**config.mk**
```make
export PLATFORM = ihp-sg13g2
export DESIGN_NAME = stage_if
export DESIGN_NICKNAME = d
export VERILOG_FILES = /design/src/rtl/stage_if.sv
export SDC_FILE = /design/constraint.sdc
export NUM_CORES = 1
export LEC_CHECK = 0
export CAP_MARGIN = 20
export CORE_MARGIN = 22
export CORE_UTILIZATION = 30
export DETAILED_ROUTE_END_ITERATION = 10
export DONT_BUFFER_PORTS = 1
export PLACE_DENSITY = 0.49
export SLEW_MARGIN = 5
export SYNTH_ARGS = -nofsm -noshare
export SYNTH_HDL_FRONTEND = slang
export SYNTH_SLANG_ARGS = --single-unit
```
**constraint.sdc**
```tcl
create_clock -name clk -period 1.8 [get_ports clk]
set_input_delay 0.36 -clock clk [delete_from_list [all_inputs] [get_ports clk]]
set_output_delay 0.36 -clock clk [all_outputs]
set_load 0.01 [all_outputs]
```
**src/rtl/stage_if.sv**
```systemverilog
// stage_if: instruction-fetch stage.
// Holds the PC, runs the instruction-memory read handshake and loads the
// IF/ID pipeline register {valid, inst, pc, pc+1} consumed by decode.
// Ports:
//   clk, reset_n        : clock, synchronous active-high reset
//   i_readM, i_address  : memory read request and fetch address (PC)
//   i_data, i_inputReady: memory response word and its strobe
//   stall, flush        : hazard control (hold IF/ID / squash IF/ID)
//   redirect, redirect_pc: taken branch/jump target load
//   ifid_*              : IF/ID pipeline register outputs
module stage_if #(
  parameter int                   WORD_SIZE = 16,
  parameter logic [WORD_SIZE-1:0] RESET_PC  = '0
) (
  input  logic                 clk,
  input  logic                 reset_n,
  output logic                 i_readM,
  output logic [WORD_SIZE-1:0] i_address,
  input  logic [WORD_SIZE-1:0] i_data,
  input  logic                 i_inputReady,
  input  logic                 stall,
  input  logic                 flush,
  input  logic                 redirect,
  input  logic [WORD_SIZE-1:0] redirect_pc,
  output logic                 ifid_valid,
  output logic [WORD_SIZE-1:0] ifid_inst,
  output logic [WORD_SIZE-1:0] ifid_pc,
  output logic [WORD_SIZE-1:0] ifid_pc_next
);

  typedef enum logic [1:0] {
    FETCH = 2'd0,
    HOLD  = 2'd1,
    ABORT = 2'd2
  } state_t;

  state_t               r_state, w_state_nxt;
  logic [WORD_SIZE-1:0] r_pc, w_pc_nxt, w_pc_inc;
  logic [WORD_SIZE-1:0] r_buf, w_buf_nxt;
  logic                 r_valid, w_valid_nxt;
  logic [WORD_SIZE-1:0] r_inst, w_inst_nxt;
  logic [WORD_SIZE-1:0] r_ipc, w_ipc_nxt;
  logic [WORD_SIZE-1:0] r_ipcn, w_ipcn_nxt;
  logic                 w_load;
  logic [WORD_SIZE-1:0] w_load_inst;

  // PC arithmetic wraps modulo 2^WORD_SIZE.
  assign w_pc_inc = r_pc + WORD_SIZE'(1);

  always_comb begin
    w_state_nxt = r_state;
    w_pc_nxt    = r_pc;
    w_buf_nxt   = r_buf;
    w_valid_nxt = r_valid;
    w_inst_nxt  = r_inst;
    w_ipc_nxt   = r_ipc;
    w_ipcn_nxt  = r_ipcn;
    w_load      = 1'b0;
    w_load_inst = r_buf;

    if (redirect) begin
      // Response and buffered word are both dropped; one dead cycle follows.
      w_state_nxt = ABORT;
      w_pc_nxt    = redirect_pc;
      w_buf_nxt   = '0;
      w_valid_nxt = 1'b0;
    end else begin
      case (r_state)
        FETCH: begin
          if (i_inputReady) begin
            if (!stall) begin
              w_load      = 1'b1;
              w_load_inst = i_data;
            end else begin
              // Park the word so the PC never runs past a captured fetch.
              w_buf_nxt   = i_data;
              w_state_nxt = HOLD;
            end
          end else if (!stall) begin
            w_valid_nxt = 1'b0;
          end
        end
        HOLD: begin
          if (!stall) begin
            w_load      = 1'b1;
            w_load_inst = r_buf;
            w_state_nxt = FETCH;
          end
        end
        ABORT:   w_state_nxt = FETCH;
        default: w_state_nxt = FETCH;
      endcase

      // PC only advances when a word actually enters IF/ID.
      if (w_load) begin
        w_valid_nxt = 1'b1;
        w_inst_nxt  = w_load_inst;
        w_ipc_nxt   = r_pc;
        w_ipcn_nxt  = w_pc_inc;
        w_pc_nxt    = w_pc_inc;
      end

      // Flush squashes IF/ID only; fetch state, PC and buffer proceed.
      if (flush) begin
        w_valid_nxt = 1'b0;
      end
    end
  end

  always_ff @(posedge clk) begin
    if (reset_n) begin
      r_state <= FETCH;
      r_pc    <= RESET_PC;
      r_buf   <= '0;
      r_valid <= 1'b0;
      r_inst  <= '0;
      r_ipc   <= '0;
      r_ipcn  <= '0;
    end else begin
      r_state <= w_state_nxt;
      r_pc    <= w_pc_nxt;
      r_buf   <= w_buf_nxt;
      r_valid <= w_valid_nxt;
      r_inst  <= w_inst_nxt;
      r_ipc   <= w_ipc_nxt;
      r_ipcn  <= w_ipcn_nxt;
    end
  end

  assign i_readM      = (r_state == FETCH) && !reset_n;
  assign i_address    = r_pc;
  assign ifid_valid   = r_valid;
  assign ifid_inst    = r_inst;
  assign ifid_pc      = r_ipc;
  assign ifid_pc_next = r_ipcn;

endmodule

```
==> results of run 1 <==
[per-layer routing]
layer	track usage (%)	up-vias	part of all wire, %	wire length, µm
Metal1	-	1847	-	-
Metal3	9.87	32	47	8500
Metal2	13.9	1558	52	9350
Metal4	0	0	1.1	201
Metal5	0	-	0	0
[cells in the final DEF, fill, tap and decap left out, drive strengths merged]
cell    instances
nand3           7
o21ai          36
dfrbpq         83
nand4           8
xor2            3
tiehi          83
nor4           17
and2            3
or4             3
nand3b          1
a221oi          1
nor3           18
inv            55
buf            64
nor2           15
xnor2          18
and3            2
a22oi           2
and4            3
mux2           19
a21oi          72
or2             7
nand2          78
a21o            2
nand2b          4
[power breakdown]
group | switching, W | internal [W]
combinational | 0.000143 | 0.0000783
sequential | 0.0000610 | 0.00259
clock | 0.000615 | 0.00135
[cell families after synthesis]
family	count (synthesis)
muxes	19
DFF	83
other	1
buffers and inverters	91
xor gates and xnor gates	21
AOI/OAI and AO/OA	113
and+or+nand+nor	166
[worst max-delay path by stage]
stage	startpoint	end	slack, ns	cells past startpoint
2_1_floorplan	reset_n	i_readM	0.56	4
3_3_place_gp	stall	ifid_pc_next[3]$_SDFFE_PP0P_	0.36	6
3_5_place_dp	stall	ifid_inst[10]$_SDFFE_PP0P_	0.33	7
4_1_cts	i_address[5]$_SDFFE_PP0P_	ifid_pc_next[14]$_SDFFE_PP0P_	0.38	6
5_1_grt	i_address[5]$_SDFFE_PP0P_	ifid_pc_next[14]$_SDFFE_PP0P_	0.27	6
6_report	i_address[5]$_SDFFE_PP0P_	i_address[11]$_SDFFE_PP0P_	0.38	6
[sequential cells by signal (all words and copies together), names as in the netlist]
register	cells
i_address	16
ifid_inst	16
ifid_pc	16
ifid_pc_next	16
ifid_valid	1
r_buf	16
r_state	2
[worst max-delay path: cells and delay by family, from the launching register on]
| family | cells | cell delay (ns) |
|---|---|---|
| and+or+nand+nor | 3 | 0.57 |
| buffers and inverters | 2 | 0.30 |
| DFF | 1 | 0.27 |
| AOI/OAI and AO/OA | 1 | 0.12 |
[layout make-up]
| class | count | share of cell area [%] |
|---|---|---|
| clock buffers | 17 | 8.13 |
| multi-input cells | 319 | 34.2 |
| repair buffers | 47 | 3.80 |
| inverters | 42 | 2.48 |
| tie cells | 83 | 6.53 |
| clock inverters | 13 | 0.767 |
| flip-flops and latches | 83 | 44.1 |
[stage by stage]
stage / area, µm² / total power, W / utilization (%) / setup slack [ns]
after floorplan: 8550 / 0.00284 / - / 0.562
after global placement: 8400 / 0.00289 / 32.5 / 0.364
after detailed placement: 8400 / 0.00290 / 32.5 / 0.326
after CTS: 9220 / 0.00489 / 35.7 / 0.381
after global routing: 9220 / 0.00500 / 35.7 / 0.269
final: 9220 / 0.00484 / 35.7 / 0.385
==> results.toml, run 1 <==
[worst_setup_path]
path_common_cell = "buf_1"
worstPathMaxFanout = 8
worst_setup_path_start_kind = "register"
cp.arrival_ns = 1.57
rr_endpoint = "i_address[11]$_SDFFE_PP0P_"
crit_chain = "nand4_1 -> buf_1 -> buf_1 -> nor2_2 -> a21oi_1 -> nor4_1"
crit_path_end_kind = "register"
slowest_stage = "dfrbpq_1"
max_stage_delay_ns = 0.27
ff2ff_path_depth = 6
worstPathRequired_ns = 1.96
reg2reg_slack_ns = 0.38
crit_type = "reg2reg"
r2r-start = "i_address[5]$_SDFFE_PP0P_"

[die]
dieHeight_um = 207
nWellTaps = 0
rows = 42
initial_core_util_pct = 30.8
coreArea_um2 = 25800
die_x_um = 207
io_pins = 104
dieArea_um2 = 42800

[routing]
via_per_inst = 5.69
vias = 3437
ant_nets = 0
wl_per_cell_um = 29.9
drc_errors = 0
drtIter0Drc = 124
wirelength_um = 18100
dr.pass1.iters = 4

[clock_network]
clk_pin_slew_worst_paths_ns = 0.03
cts_setup_buffers = 0
tritoncts = "built"
clk_latency_ns = 0.31
cts_made_buffers = 17
post_cts_resized = 0
ctsHoldBuffers = 0
ctsLongestPathBuffers = 2
htree_levels = 4
cts_root_buffer = "buf_8"
cts.sinks = 83

[min_path]
whs_endpoint = "ifid_pc[15]$_SDFFE_PP0P_"
hold_depth = 1
min-delay-start = "reset_n"
hp-class = "in2reg"

[cells_and_area]
seq_area_um2 = 4070
multiInputGateArea_um2 = 3150
layoutNonFillerInstCount = 604
drive_gt1_share_pct = 4.47
finalNetCount = 631
area_growth_pct = 15.9
n_fill_cell = 1691
antennaDiodeCount = 0

[yosys]
yosys_most_used_dff = "dfrbpq_1"
yosysMostFrequentCell = "dfrbpq_1"
syn_area_um2 = 7950
synth-simple-area-share_pct = 18.4
muxShareOfSynthArea_pct = 4.33
synth_comb_area_leader = "simple AND/OR/NAND/NOR gates"
synth_cells = 494
synth_area_leaders = "dfrbpq_1 51%, a21oi_1 8.2%, nand2_1 7.1%, mux2_1 4.3%, o21ai_1 4.1%"
syn_avg_cell_area_um2 = 16.1
netlist_top_cells_count = "83 x dfrbpq_1, 78 x nand2_1, 72 x a21oi_1, 42 x inv_1, 36 x o21ai_1"
yosysTopAreaCell = "dfrbpq_1"
synth-compound-area-share_pct = 13.1
ys_seq_area_share_pct = 51.1
ys_warn_count = 1
synth_top_area_share_pct = 51.1
yosys_register_bits = 83
ys_types = 31
synth_xor_area_share_pct = 3.83

[timing]
setup_viol = 0
slew_headroom_pct = 85.6
drv_fanout = 1
final_hold_viol_count = 0
drv_slew = 0
finalHoldWorstSlack_ns = 0.114
fin_skew_ns = 0.0118
layout_min_cycle_time_ns = 1.42
fmax_mhz = 707
fin_crit_sh_pct = 78.6
worst_pin_slew_ns = 0.361
timing.setup.tns_ns = 0
rsz0062_at_grt = "no"

[global_route]
grt_pass1_wl_um = 27000
grt_overflow = 0
antenna_found_initial = 0
grt_max_degree = 33
grt_util_all_layers_pct = 5.84
grt_pass1_vias = 3578

[run]
drv_cap = 0

[placement]
dpl.hpwl_um = 14400
io_buffer_count = 0
dp_cells = 574
finalWeightedCongestion = 0.517

[power]
max-vdd-ir-drop_v = 0.00651
p_leak_nw = 1070
p_per_area_nw_per_um2 = 525

[outcome]
run_status = "finished, violations left"
violations = "fanout limit"
Note: power is estimated with default switching activity, not from simulation.
==> inputs of run 2 (changes only) <==
--- a/config.mk
+++ b/config.mk
@@ -10,7 +10,7 @@
 export CORE_UTILIZATION = 30
 export DETAILED_ROUTE_END_ITERATION = 10
 export DONT_BUFFER_PORTS = 1
-export PLACE_DENSITY = 0.49
+export PLACE_DENSITY = 0.5
 export SLEW_MARGIN = 5
 export SYNTH_ARGS = -nofsm -noshare
 export SYNTH_HDL_FRONTEND = slang
==> constraint.sdc (replaced) <==
create_clock -name clk -period 1.16 [get_ports clk]
set_input_delay 0.232 -clock clk [delete_from_list [all_inputs] [get_ports clk]]
set_output_delay 0.232 -clock clk [all_outputs]
set_load 0.01 [all_outputs]
==> results.toml, run 2 (synthesized netlist as in run 1, its figures left out) <==
[routing]
drtIter0Drc = 157
vias = 3599
wl_metal2_um = 10100
ant_nets = 0
wirelength_um = 18900
via_per_inst = 5.61
metal4_length_um = 72
metal3_length_um = 8750
dr.pass1.iters = 4
top_layer = "Metal4"
drc_errors = 0
wl_per_cell_um = 29.5

[die]
die_x_um = 207
io_pins = 104
nWellTaps = 0
coreArea_um2 = 25800
dieHeight_um = 207
rows = 42
initial_core_util_pct = 30.8
dieArea_um2 = 42800

[timing]
layout_min_cycle_time_ns = 1.11
fin_crit_sh_pct = 95.5
final_hold_viol_count = 0
timing.setup.tns_ns = 0
fmax_mhz = 903
drv_fanout = 1
setup_slack_ns = 0.0522
setup_viol = 0
fin_skew_ns = 0.00806
slew_headroom_pct = 89.4
worst_pin_slew_ns = 0.266
drv_slew = 0

[cells_and_area]
area_growth_pct = 23.4
multiInputGateArea_um2 = 3220
final_common_cell = "tiehi"
seq_area_um2 = 4070
finalNetCount = 669
drive_gt1_share_pct = 9.81
antennaDiodeCount = 0
final_cell_mix = "83 x tiehi, 80 x dfrbpq_1, 78 x nand2_1"
n_fill_cell = 1656
utilization_pct = 38.0

[placement]
dpl.hpwl_um = 14500
dp_slack_ns = 0.0262
io_buffer_count = 0
finalWeightedCongestion = 0.520

[worst_setup_path]
crit_path_end_kind = "register"
worst_setup_path_start_kind = "register"
crit_type = "reg2reg"
cp.buffers_inverters = 2
rr_endpoint = "i_address[15]$_SDFFE_PP0P_"
cp_top_family = "simple AND/OR/NAND/NOR gates"
cp.arrival_ns = 1.28
crit_chain = "nand4_1 -> buf_4 -> nor4_2 -> buf_1 -> mux2_1 -> nand3b_1"
crit_start = "i_address[0]$_SDFFE_PP0P_"
worstPathRequired_ns = 1.33
slowest_stage = "dfrbpq_2"
endpoint = "i_address[15]$_SDFFE_PP0P_"
ff2ff_path_depth = 6
max_stage_delay_ns = 0.20
crit_cells = 6
reg2reg_slack_ns = 0.05
r2r-start = "i_address[0]$_SDFFE_PP0P_"
worstPathMaxFanout = 8

[global_route]
grt_pass1_wl_um = 27600
antenna_found_initial = 0
grt_overflow = 0
grt_util_all_layers_pct = 6.03
grt_max_degree = 22
grt_pass1_vias = 3670

[clock_network]
ctsLongestPathBuffers = 2
clk_latency_ns = 0.30
cts_root_buffer = "buf_8"
cts.sinks = 83
clk_pin_slew_worst_paths_ns = 0.03
tritoncts = "built"
htree_levels = 4
cts_made_buffers = 17

[outcome]
run_status = "finished, violations left"
violations = "fanout limit"

[power]
p_per_area_nw_per_um2 = 776
p_leak_nw = 1050
max-vdd-ir-drop_v = 0.0145

[run]
drv_cap = 0

[min_path]
hp-class = "in2reg"
## run 2: changes by cell type in the layout (fill, tap and decap cells not counted), sizes merged
cell / delta
buf: +36
dlygate4sd3: +2
## run 2: per-layer routing
layer   up-vias  track usage [%]
Metal5        -                0
Metal4        0                0
Metal3       30             9.93
Metal2     1648             14.7
Metal1     1921                -
## run 2: timing repair
action | 4_1_cts | 5_1_grt
gates resized for setup | 0 | 24
setup buffers | 0 | 10
hold buffers | 2 | 0
setup endpoints to repair | 0 | 28
endpoints found under the hold margin | 21 | 0
## run 2: per-stage QoR
stage / hold WS, ns / total power, W / instances / cell area [µm²]
2_1_floorplan: 0.278 / 0.00441 / 576 / 8550
3_3_place_gp: 0.285 / 0.00453 / 596 / 8720
3_5_place_dp: 0.291 / 0.00453 / 596 / 8720
4_1_cts: 0.0164 / 0.00767 / 628 / 9570
5_1_grt: 0.000425 / 0.00787 / 642 / 9810
6_report: 0.0193 / 0.00762 / 642 / 9810
## run 2: how the worst min path moves through the flow
stage	startpoint	to	slack, ns	depth (start not counted)
floorplan	r_buf[0]$_SDFFE_PP0P_	r_buf[0]$_SDFFE_PP0P_	0.28	2
detailed placement	r_buf[10]$_SDFFE_PP0P_	r_buf[10]$_SDFFE_PP0P_	0.29	2
finish	redirect	i_address[10]$_SDFFE_PP0P_	0.02	1
global route	redirect	i_address[10]$_SDFFE_PP0P_	0.0004	1
CTS	i_data[14]	r_buf[14]$_SDFFE_PP0P_	0.02	2
global placement	r_buf[8]$_SDFFE_PP0P_	r_buf[8]$_SDFFE_PP0P_	0.28	2
## run 2: final cells by class
class	instances	area share [%]
multi-input combinational	319	32.8
inverter	42	2.33
tie	83	6.14
clock inverter	13	0.721
clock buffer	17	7.64
timing repair buffer	85	8.91
sequential	83	41.5
## run 2: power breakdown
group          switching [W]  total (W)  internal, W
clock               0.000996    0.00310      0.00210
combinational       0.000270   0.000435     0.000165
sequential         0.0000705    0.00409      0.00401
total                0.00134    0.00762      0.00628
==> inputs of run 3 (changes only) <==
--- a/config.mk
+++ b/config.mk
@@ -10,7 +10,7 @@
 export CORE_UTILIZATION = 30
 export DETAILED_ROUTE_END_ITERATION = 10
 export DONT_BUFFER_PORTS = 1
-export PLACE_DENSITY = 0.5
+export PLACE_DENSITY = 0.57
 export SLEW_MARGIN = 5
 export SYNTH_ARGS = -nofsm -noshare
 export SYNTH_HDL_FRONTEND = slang
==> constraint.sdc (replaced) <==
create_clock -name clk -period 1.3 [get_ports clk]
set_input_delay 0.26 -clock clk [delete_from_list [all_inputs] [get_ports clk]]
set_output_delay 0.26 -clock clk [all_outputs]
set_load 0.01 [all_outputs]
==> results.toml, run 3 (synthesized netlist as in run 1, its figures left out) <==
[outcome]
run_status = "finished, violations left"
violations = "fanout limit"

[clock_network]
clk_pin_slew_worst_paths_ns = 0.03
post_cts_resized = 0
tritoncts = "built"
ctsHoldBuffers = 0
cts_setup_buffers = 0
cts_root_buffer = "buf_8"
cts_made_buffers = 17
clk_latency_ns = 0.30
cts.sinks = 83
htree_levels = 4
ctsLongestPathBuffers = 2

[timing]
drv_fanout = 1
slew_headroom_pct = 87.9
worst_pin_slew_ns = 0.304
setup_viol = 0
rsz0062_at_grt = "no"
timing.setup.tns_ns = 0
fin_crit_sh_pct = 92.4
layout_min_cycle_time_ns = 1.20
final_hold_viol_count = 0
fin_skew_ns = 0.00514
fmax_mhz = 832
drv_slew = 0

[global_route]
grt_overflow = 0
antenna_found_initial = 0
grt_max_degree = 33
grt_util_all_layers_pct = 5.70
grt_pass1_vias = 3690
grt_pass1_wl_um = 26600

[cells_and_area]
fin_area_um2 = 9420
antennaDiodeCount = 0
layoutNonFillerInstCount = 624
finalNetCount = 651
utilization_pct = 36.5
area_growth_pct = 18.4
drive_gt1_share_pct = 5.93
final_cell_mix = "83 x dfrbpq_1, 83 x tiehi, 78 x nand2_1"

[worst_setup_path]
slowest_stage = "dfrbpq_1"
crit_path_end_kind = "register"
max_stage_delay_ns = 0.22
worstPathRequired_ns = 1.44
worstPathMaxFanout = 8
reg2reg_slack_ns = 0.1
cp.arrival_ns = 1.34
worst_setup_path_start_kind = "register"
crit_type = "reg2reg"
crit_chain = "nand4_1 -> buf_2 -> buf_1 -> nor2_2 -> a21oi_1 -> nor4_1"

[routing]
metal3_length_um = 8410
wl_metal2_um = 8990
wl_per_cell_um = 28.2
drtIter0Drc = 116
via_per_inst = 5.60
vias = 3496
drc_errors = 0
metal4_length_um = 211
ant_nets = 0
dr.pass1.iters = 4
wirelength_um = 17600

[power]
p_leak_nw = 1060
p_per_area_nw_per_um2 = 714
max-vdd-ir-drop_v = 0.00850

[die]
coreArea_um2 = 25800
dieHeight_um = 207
dieArea_um2 = 42800
nWellTaps = 0
die_x_um = 207
io_pins = 104
initial_core_util_pct = 30.8
rows = 42

[placement]
dpl.hpwl_um = 14200
dpl_cell_area_um2 = 8600
io_buffer_count = 0
dp_cells = 594
finalWeightedCongestion = 0.529

[min_path]
hp-class = "in2reg"

[run]
drv_cap = 0
run 3: path summary, 6_finish.rpt:
check / startpoint / to / cells after the start
max: i_address[2]$_SDFFE_PP0P_ / i_address[11]$_SDFFE_PP0P_ / 6
min: reset_n / ifid_pc[1]$_SDFFE_PP0P_ / 1
max reg2reg: i_address[2]$_SDFFE_PP0P_ / i_address[11]$_SDFFE_PP0P_ / 6
min reg2reg: r_buf[12]$_SDFFE_PP0P_ / r_buf[12]$_SDFFE_PP0P_ / 2
run 3: report_power, final:
part / switching, W / internal, W
Combinational: 0.000219 / 0.000123
Clock: 0.000863 / 0.00187
Sequential: 0.0000656 / 0.00358
run 3: cell type report:
cell class | count | area [µm²]
fill | 1691 | 16400
sequential | 83 | 4070
multi-input combinational | 319 | 3150
clock buffer | 17 | 749
tie | 83 | 602
timing repair buffer | 67 | 548
inverter | 42 | 229
clock inverter | 13 | 70.8
run 3: metal layers:
layer / up-vias / part of all wire, % / GRT usage, %
Metal5: - / 0 / 0
Metal2: 1562 / 51 / 13.6
Metal4: 0 / 1.2 / 0
Metal3: 49 / 48 / 9.58
Metal1: 1885 / - / -
run 3: critical path: cells and delay by family, from the launching register on:
kind	cells	cell delay (ns)
simple gates	3	0.46
buf+inv	2	0.27
flops	1	0.22
compound gates	1	0.10
run 3: metrics by stage:
step                power (W)  setup WS, ns  hold WS (ns)
floorplan             0.00393         0.156         0.278
global placement      0.00402         0.126         0.286
finish                0.00672        0.0988        0.0205
detailed placement    0.00402        0.0934         0.290
global route          0.00695      0.000105        0.0301
CTS                   0.00679         0.119        0.0186
